<file path="src/rtl/vga_scanout.sv">
// VGA 640x480@60 scanout for a 160x120 3-bit framebuffer, each stored pixel shown as a 4x4 block.
// Three-stage pipeline from counter state to pins: address, RAM read, output registers.
module vga_scanout #(
  parameter int H_VIS       = 640,
  parameter int H_FP        = 16,
  parameter int H_SYNC      = 96,
  parameter int H_BP        = 48,
  parameter int V_VIS       = 480,
  parameter int V_FP        = 10,
  parameter int V_SYNC      = 2,
  parameter int V_BP        = 33,
  parameter int SCALE_SHIFT = 2,
  parameter int FB_W        = 160,
  parameter int CH_W        = 8
) (
  input  logic            clk,
  input  logic            reset,
  output logic [14:0]     fb_addr,
  output logic            fb_rd,
  input  logic [2:0]      fb_data,
  output logic [CH_W-1:0] vga_r,
  output logic [CH_W-1:0] vga_g,
  output logic [CH_W-1:0] vga_b,
  output logic            vga_hs,
  output logic            vga_vs,
  output logic            vga_blank_n,
  output logic            vga_sync_n,
  output logic            frame_start
);

  localparam logic [9:0] H_VIS_L  = 10'(H_VIS);
  localparam logic [9:0] H_LAST   = 10'(H_VIS + H_FP + H_SYNC + H_BP - 1);
  localparam logic [9:0] HS_FIRST = 10'(H_VIS + H_FP);
  localparam logic [9:0] HS_LAST  = 10'(H_VIS + H_FP + H_SYNC - 1);
  localparam logic [9:0] V_VIS_L  = 10'(V_VIS);
  localparam logic [9:0] V_LAST   = 10'(V_VIS + V_FP + V_SYNC + V_BP - 1);
  localparam logic [9:0] VS_FIRST = 10'(V_VIS + V_FP);
  localparam logic [9:0] VS_LAST  = 10'(V_VIS + V_FP + V_SYNC - 1);

  // The 160-wide row base reduces to two shifts; other widths fall back to a constant multiply.
  function automatic logic [14:0] pix_addr(input logic [14:0] fx, input logic [14:0] fy);
    if (FB_W == 160) return (fy << 7) + (fy << 5) + fx;
    else             return fy * 15'(FB_W) + fx;
  endfunction

  function automatic logic [CH_W-1:0] expand_ch(input logic bit_v, input logic vld);
    return vld ? {CH_W{bit_v}} : '0;
  endfunction

  logic [9:0]  hc, vc;
  logic        h_wrap, v_wrap;
  logic        vld_p0, hs_p0, vs_p0;
  logic [14:0] fx_p0, fy_p0;
  logic        vld_p1, hs_p1, vs_p1;
  logic        vld_p2, hs_p2, vs_p2;

  assign h_wrap = (hc == H_LAST);
  assign v_wrap = (vc == V_LAST);

  always_ff @(posedge clk or posedge reset) begin
    if (reset) begin
      hc          <= '0;
      vc          <= '0;
      frame_start <= 1'b0;
    end else begin
      hc          <= h_wrap ? '0 : hc + 10'd1;
      if (h_wrap) vc <= v_wrap ? '0 : vc + 10'd1;
      frame_start <= h_wrap && v_wrap;
    end
  end

  // ---- S0: decode of the raw counter state
  assign vld_p0 = (hc < H_VIS_L) && (vc < V_VIS_L);
  assign hs_p0  = !((hc >= HS_FIRST) && (hc <= HS_LAST));
  assign vs_p0  = !((vc >= VS_FIRST) && (vc <= VS_LAST));
  assign fx_p0  = 15'(hc >> SCALE_SHIFT);
  assign fy_p0  = 15'(vc >> SCALE_SHIFT);

  // ---- S1: framebuffer address and read strobe; address holds through blanking
  always_ff @(posedge clk or posedge reset) begin
    if (reset) begin
      fb_addr <= '0;
      vld_p1  <= 1'b0;
      hs_p1   <= 1'b1;
      vs_p1   <= 1'b1;
    end else begin
      if (vld_p0) fb_addr <= pix_addr(fx_p0, fy_p0);
      vld_p1  <= vld_p0;
      hs_p1   <= hs_p0;
      vs_p1   <= vs_p0;
    end
  end

  assign fb_rd = vld_p1;

  // ---- S2: RAM returns fb_data; flags wait alongside it
  always_ff @(posedge clk or posedge reset) begin
    if (reset) begin
      vld_p2 <= 1'b0;
      hs_p2  <= 1'b1;
      vs_p2  <= 1'b1;
    end else begin
      vld_p2 <= vld_p1;
      hs_p2  <= hs_p1;
      vs_p2  <= vs_p1;
    end
  end

  // ---- S3: pin registers
  always_ff @(posedge clk or posedge reset) begin
    if (reset) begin
      vga_r       <= '0;
      vga_g       <= '0;
      vga_b       <= '0;
      vga_hs      <= 1'b1;
      vga_vs      <= 1'b1;
      vga_blank_n <= 1'b0;
    end else begin
      vga_r       <= expand_ch(fb_data[2], vld_p2);
      vga_g       <= expand_ch(fb_data[1], vld_p2);
      vga_b       <= expand_ch(fb_data[0], vld_p2);
      vga_hs      <= hs_p2;
      vga_vs      <= vs_p2;
      vga_blank_n <= vld_p2;
    end
  end

  assign vga_sync_n = 1'b0;

endmodule
</file>
<file path="config.mk">
export PLATFORM = ihp-sg13g2
export DESIGN_NAME = vga_scanout
export DESIGN_NICKNAME = d
export VERILOG_FILES = /design/src/rtl/vga_scanout.sv
export SDC_FILE = /design/constraint.sdc
export NUM_CORES = 1
export LEC_CHECK = 0
export ABC_AREA = 1
export BUFFER_PORTS_ARGS = -buffer_cell sg13g2_buf_2
export CORE_ASPECT_RATIO = 1.1
export CORE_MARGIN = 22
export CORE_UTILIZATION = 55
export CTS_CLUSTER_SIZE = 6
export DETAILED_ROUTE_END_ITERATION = 10
export GPL_TIMING_DRIVEN = 0
export MAX_ROUTING_LAYER = Metal4
export PLACE_DENSITY = 0.81
export SYNTH_ARGS = -nofsm -noshare
export SYNTH_HDL_FRONTEND = slang
export SYNTH_SLANG_ARGS = --single-unit
</file>
<file path="constraint.sdc">
create_clock -name clk -period 1.76 [get_ports clk]
set_input_delay 0.352 -clock clk [delete_from_list [all_inputs] [get_ports clk]]
set_output_delay 0.352 -clock clk [all_outputs]
set_load 0.005 [all_outputs]
</file>
Yosys cells after proc, flatten, opt, wreduce, memory -nomap -nowiden --
Cells that the tools add are included.
Word-level totals: flip-flop bits (word level) 69, input port bits 5, output and inout port bits 45, word-level logic and storage cells 39
Cells by class: $add $sub $neg 4, order comparisons 6, equal/unequal tests 2, mux-type cells 5, reduce and logical (&&, ||, !) cells 6
Operators by type and width (count):
- $mux W8 | 3
- $add A10 B1 Y10 const B | 2
- $eq A10 B10 Y1 const B | 2
- $mux W10 | 2
- $add A15 B13 Y15 | 1
- $add A15 B8 Y15 | 1
- $ge A10 B10 Y1 const B | 1
- $ge A10 B9 Y1 const B | 1
- $le A10 B10 Y1 const B | 1
- $le A10 B9 Y1 const B | 1
- $lt A10 B10 Y1 const B | 1
- $lt A10 B9 Y1 const B | 1
- $logic_and A1 B1 Y1 | 4
- $logic_not A1 Y1 | 2

Longest topological paths before layout --
Gate-level depths: netlist of the first run.
depth after elaboration 3, depth in mapped cells 17, gate-level depth less buffers 17

Least setup slack after synthesis of the first run --
Ideal clock, no wire load.
path type register to register, from register vc[2], to register fb_addr[14], library setup time 0.127 ns, data arrival time 1.120 ns, required time 1.633 ns, path slack 0.513 ns, cell stages (with the launch flop) 14, buffers on the path 0, period minus slack after synthesis 1.247 ns, path through dfrbpq_1 > nand2_2 > o21ai_1 > nor2b_2 > nand2_2 > nand2_2 > nand2_2 > nand2_2 > nand2_2 > nand2_2 > nand3_1 > nand2_1 > nand2_2 > o21ai_1
Between the ends: word-level cells in the longest chain between the ends 2, elaborated cells on any way between the ends 4, classes of those cells 2 x add/sub; 1 x order compare; 1 x reduce/logical
RTL lines:
- start: declaration | line 50 | logic [9:0] hc, vc;
- start signal: assignment | line 67 | if (h_wrap) vc <= v_wrap ? '0 : vc + 10'd1;
- $add A15 B13 Y15 or $lt A10 B9 Y1 (tied branches) | line 42, 73
- $add A15 B8 Y15 or $logic_and A1 B1 Y1 (tied branches) | line 42, 73
- end signal: assignment | line 87 | if (vld_p0) fb_addr <= pix_addr(fx_p0, fy_p0);
- end: declaration | line 18 | output logic [14:0] fb_addr,
Several ways; a longest one is shown, not always the timed one. A chain may end at the register's enable or synchronous reset.

Final worst setup path of the first run --
from register vc[5], to register fb_addr[9]
Between the ends: word-level cells in the longest chain between the ends 2, elaborated cells on any way between the ends 4, classes of those cells 2 x add/sub; 1 x order compare; 1 x reduce/logical
RTL lines:
- $lt A10 B9 Y1 | line 73 | assign vld_p0 = (hc < H_VIS_L) && (vc < V_VIS_L);
- $logic_and A1 B1 Y1 | line 73
- via vld_p0 | line 52 | logic vld_p0, hs_p0, vs_p0;
The timed path passes the listed nets, and every way through them passes these cells.

==> qor.txt, run 1 <==
outcome = completed
via count = 1,793
DRT Pass-1 Iters = 4
vias in the first global route = 1,807
IR drop worst, VDD = 4890 uV
syn_nets = 276
synthesized area per cell = 16.0 um2
most frequent cell on the critical path = buf_1
Die Area = 17,600 um2
Max Buffers Root-to-Sink = 2
CP Capture Type = flop
commonest non-fill, non-tap cell in the layout = buf_2
P per Cell Area = 384 nW/um2
fin. max-slew vios = 0
Die Y = 137 um
fraction of layout cells with a size suffix above 1 = 24.4%
Critical Path, Cell by Cell = buf_8 -> buf_2 -> nand2_1 -> nor2_1 -> inv_1 -> nand2_2 -> buf_1 -> inv_1 -> buf_1 -> buf_1 -> nor2_1 -> a21oi_1
FP Rows = 24
clock skew = 0.00647 ns
antenna viol nets, final = 0
setup TNS = 0 ns
DR iter-0 viols = 84
core area = 7660 um2
Seq/Total Area, Yosys = 54.2%
final hold viol count = 0
Startpoint Class = flop
global routing's busiest layer = Metal2
critical path arrival = 1.66 ns
Starting Density = 56.6%
Final WS setup = 0.211 ns
tap cells = 0
crit path max fanout = 8
f_max = 645 MHz
global-route wire length before repair = 11.0 mm
Nets = 347
ANT cells = 0
CTS Hold Buffers Added = 0
number of buffers added for setup after CTS = 0
Post-DP HPWL = 5.57 mm
GP Congestion = 0.661
DRC = 0
CTS tree = built
Ports = 50
initial antenna violation count = 0
post-layout min period = 1.55 ns
post_cts resized = 0
max_cap viols = 0
slowest stage cell on the critical path = dfrbpq_1
min-delay worst type = flop to flop
FF+latch area = 2350 um2
RSZ-0062 raised after global routing = false
largest net degree at the start of global routing = 9
Tot GR Track Use = 7.73%
Buffers on Ports = 48
clock latency on the worst-skew pair = 0.23 ns
H-tree depth = 3
Place WS = 0.124 ns
Pleak = 194 nW
worst path required time = 1.87 ns
area of the multi-input gates = 1550 um2
Yosys Warn Count = 1
Worst-Margin Slew = 0.230 ns
commonest cells after routing, fill and taps aside = buf_2, dfrbpq_1, nand2_1, buf_1, inv_1
GR Util Metal3 = 8.99%
clock root cell = buf_4
area of the mapped netlist = 4340 um2
synthesized netlist cell count = 271
drt total wl = 6.94 mm
Max-slew headroom = 90.8%
Yosys cell types = 27
final non-filler cell total = 340
Via-to-Cell Ratio = 5.27
Metal2 Resource Use GR = 13.8%
Routed WL per cell = 20.4 um
WS Path Type = flop to flop
Layout Area Growth over Synthesis = 15.1%
cts bufs inserted = 9
Crit path largest cell delay = 0.19 ns
placed cells = 331
CTS clk-pin slew, worst paths = 0.04 ns
chip width = 129 um
final setup violation count = 0
Power Total = 1.91 mW
worst hold slack = 0.199 ns
Overflow after GRT = 0
grt Metal4 use = 0.0519%
number of synthesized register bits = 48
clk sink count = 48
period utilization = 88.0%
max-fanout violation count = 0
FILL cells = 393
==> worst max-delay path: cells and delay by family, from the launching register on <==
kind / cells / cell delay (ns)
compound gates: 1 / 0.04
buf+inv: 7 / 0.82
simple gates: 4 / 0.37
flops: 1 / 0.19
==> report_power, final <==
part	switching [mW]	internal, mW
sequential	0.00294	1.45
combinational	0.0290	0.0259
clock	0.223	0.188
==> synth_stat cells, drive strengths merged <==
cell	n	area [um2]
a21o	3	38.1
buf	26	229
nand4	2	21.8
and2	2	18.1
nor2	28	214
dfrbpq	48	2350
inv	35	201
and3	2	25.4
nand2	49	406
nand2b	2	18.1
o21ai	9	81.6
a21oi	12	109
tielo	1	7.26
nand3	8	72.6
xor2	7	102
nor4	4	43.5
nor3	12	109
a22oi	1	10.8
xnor2	17	247
nor2b	3	30.8
==> flip-flops by register name (all words and copies together) (netlist names) <==
register     flops
fb_addr         15
hc              10
vc              10
fb_rd            1
frame_start      1
hs_p1            1
hs_p2            1
vga_b            1
vga_blank_n      1
vga_g            1
vga_hs           1
vga_r            1
vga_vs           1
vld_p2           1
vs_p1            1
vs_p2            1
==> kinds of logic after synthesis <==
| family | share of synthesized area (%) |
|---|---|
| buf+inv | 9.92 |
| other cells | 0.167 |
| compound gates | 5.52 |
| flops | 54.2 |
| simple gates | 22.1 |
| xor+xnor | 8.03 |
==> routing by layer <==
layer   routed length (um)  part of all wire, %  up-vias
Metal1                   -                    -     1008
Metal2                3560                   51      765
Metal3                3260                   47       20
Metal4                 122                  1.8        0
Metal5                   0                    0        -
==> cell type report <==
cell class	count	area share, %
clock buffers	9	2.62
repair buffers	60	10.5
flip-flops and latches	48	47.1
tie cells	1	0.145
plain buffers	26	4.58
multi-input cells	161	31.0
inverters	35	4.03
==> metrics by stage <==
step                      cell area, um2  util [%]
after global placement              4770      62.3
after detailed placement            4860      63.4
after CTS                           4990      65.1
final                               4990      65.1
after global routing                4990      65.1
after floorplan                     4340         -
==> final timing paths <==
check / startpoint / endpoint / slack, ns / depth (start not counted)
max: vc[5]$_DFFE_PP0P_ / fb_addr[9]$_DFFE_PP0P_ / 0.21 / 12
min reg2reg: vs_p2$_DFF_PP1_ / vga_vs$_DFF_PP1_ / 0.20 / 0
max reg2reg: vc[5]$_DFFE_PP0P_ / fb_addr[9]$_DFFE_PP0P_ / 0.21 / 12
min in group asynchronous: reset / vga_r[6]$_DFF_PP0_ / 0.61 / 4
min: vs_p2$_DFF_PP1_ / vga_vs$_DFF_PP1_ / 0.20 / 0
max in group asynchronous: reset / fb_addr[5]$_DFFE_PP0P_ / 0.76 / 5
Note: power is estimated with default switching activity, not from simulation.
==> run 2, diff against run 1 <==
--- a/config.mk
+++ b/config.mk
@@ -12,7 +12,7 @@
 export CORE_UTILIZATION = 55
 export CTS_CLUSTER_SIZE = 6
 export DETAILED_ROUTE_END_ITERATION = 10
-export GPL_TIMING_DRIVEN = 0
+export GPL_TIMING_DRIVEN = 1
 export MAX_ROUTING_LAYER = Metal4
 export PLACE_DENSITY = 0.81
 export SYNTH_ARGS = -nofsm -noshare
==> run 2 against run 1 <==
- hold slack got worse by 0.0059 ns
- final area is 4.1% lower
- count of clock-buffer cells in the layout is the same
- non-clock buffer count down 23
- first-iteration DRC count unchanged
- clock skew up 0.0025 ns
- power is 0.37% lower
- via count fell by 4.0%
- sequential share of layout area rose by 2.0 points
- fmax rose by 11%
- flip-flop and latch count unchanged
- critical path depth up 1
==> qor.txt, run 2 (synthesis results as in run 1) <==
outcome = completed
GP Congestion = 0.658
Worst-Margin Slew = 0.229 ns
min-delay worst type = flop to flop
number of buffers added for setup after CTS = 0
IR drop worst, VDD = 2300 uV
Tot GR Track Use = 7.64%
core area = 7660 um2
Startpoint Class = flop
post_cts resized = 0
critical path arrival = 1.49 ns
Layout Area Growth over Synthesis = 10.3%
FP Rows = 24
H-tree depth = 3
chip width = 129 um
Nets = 324
Overflow after GRT = 0
Final Util = 62.4%
CP Capture Type = flop
Pleak = 203 nW
Power Total = 1.91 mW
commonest cells after routing, fill and taps aside = buf_2, dfrbpq_1, nand2_1, inv_1, nor2_1
clock root cell = buf_4
Die Area = 17,600 um2
FF+latch area = 2350 um2
global-route wire length before repair = 11.0 mm
final setup violation count = 0
Max Buffers Root-to-Sink = 2
Top reg by flops = fb_addr
initial antenna violation count = 0
DRC = 0
CTS tree = built
RSZ-0062 raised after global routing = false
FILL cells = 407
worst path required time = 1.86 ns
WS Path Type = flop to flop
Starting Density = 56.6%
max-fanout violation count = 0
CTS Hold Buffers Added = 0
antenna viol nets, final = 0
Buffers on Ports = 48
period utilization = 79.0%
ANT cells = 0
DRT Pass-1 Iters = 4
Routed WL per cell = 21.8 um
clk sink count = 48
Max-slew headroom = 90.9%
CTS clk-pin slew, worst paths = 0.05 ns
cts bufs inserted = 9
Ports = 50
P per Cell Area = 399 nW/um2
Die Y = 137 um
DR iter-0 viols = 84
f_max = 719 MHz
clock latency on the worst-skew pair = 0.23 ns
tap cells = 0
largest net degree at the start of global routing = 9
Largest regs = fb_addr: 15 flops, hc: 10 flops, vc: 10 flops
fraction of layout cells with a size suffix above 1 = 25.2%
clock skew = 0.00900 ns
via count = 1,721
Via-to-Cell Ratio = 5.43
final hold viol count = 0
area of the multi-input gates = 1550 um2
placed cells = 308
Post-DP HPWL = 5.67 mm
crit path max fanout = 8
drt total wl = 6.92 mm
fin. max-slew vios = 0
vias in the first global route = 1,851
final non-filler cell total = 317
commonest non-fill, non-tap cell in the layout = buf_2
setup TNS = 0 ns
number of flip-flops under the largest register name = 15
post-layout min period = 1.39 ns
max_cap viols = 0
==> run 2: cell count changes in the layout (fill, tap and decap cells not counted) <==
cell | before | now
buf_1 | 34 | 14
buf_4 | 10 | 9
buf_8 | 2 | 0
==> run 2: worst paths after layout <==
path,from,end,slack [ns],depth (start not counted)
worst min-delay path,hs_p2$_DFF_PP1_,vga_hs$_DFF_PP1_,0.19,0
max in group asynchronous,reset,vc[5]$_DFFE_PP0P_,0.90,4
worst max register to register,vc[3]$_DFFE_PP0P_,fb_addr[14]$_DFFE_PP0P_,0.37,13
worst max-delay path,vc[3]$_DFFE_PP0P_,fb_addr[14]$_DFFE_PP0P_,0.37,13
min in group asynchronous,reset,hs_p1$_DFF_PP1_,0.45,2
worst min register to register,hs_p2$_DFF_PP1_,vga_hs$_DFF_PP1_,0.19,0
==> run 2: stage by stage <==
step	instance area [um2]	hold slack, ns	setup WS, ns
2_1_floorplan	4340	0.184	0.361
6_report	4780	0.193	0.369
3_5_place_dp	4650	0.184	0.410
5_1_grt	4780	0.201	0.248
3_3_place_gp	4650	0.185	0.445
4_1_cts	4780	0.192	0.384
==> run 2: routing by layer <==
| metal | global-route usage (%) | share of wire, % | routed length (um) |
|---|---|---|---|
| Metal3 | 8.99 | 47 | 3260 |
| Metal5 | - | 0 | 0 |
| Metal2 | 13.6 | 52 | 3560 |
| Metal4 | 0 | 1.4 | 97 |
==> run 2: worst max-delay path, stage by stage (launching register included) <==
cell,delay [ns]
dfrbpq_1,0.29
nor2_2,0.08
o21ai_1,0.13
nor2b_2,0.16
nand2_2,0.06
nand2_2,0.04
nand2_2,0.05
nand2_2,0.04
nand2_2,0.05
nand2_2,0.05
nand3_1,0.09
nand2_1,0.07
nand2_2,0.06
o21ai_1,0.08
==> run 2: report_power, final <==
part | internal [mW] | switching (mW)
combinational | 0.0199 | 0.0260
clock | 0.188 | 0.224
sequential | 1.45 | 0.00327
total | 1.65 | 0.254
==> run 2: final cells by class <==
cell class | instances | share of cell area (%)
flip-flops and latches | 48 | 49.1
multi-input cells | 161 | 32.3
repair buffers | 63 | 11.4
inverters | 35 | 4.21
clock buffers | 9 | 2.73
tie cells | 1 | 0.152
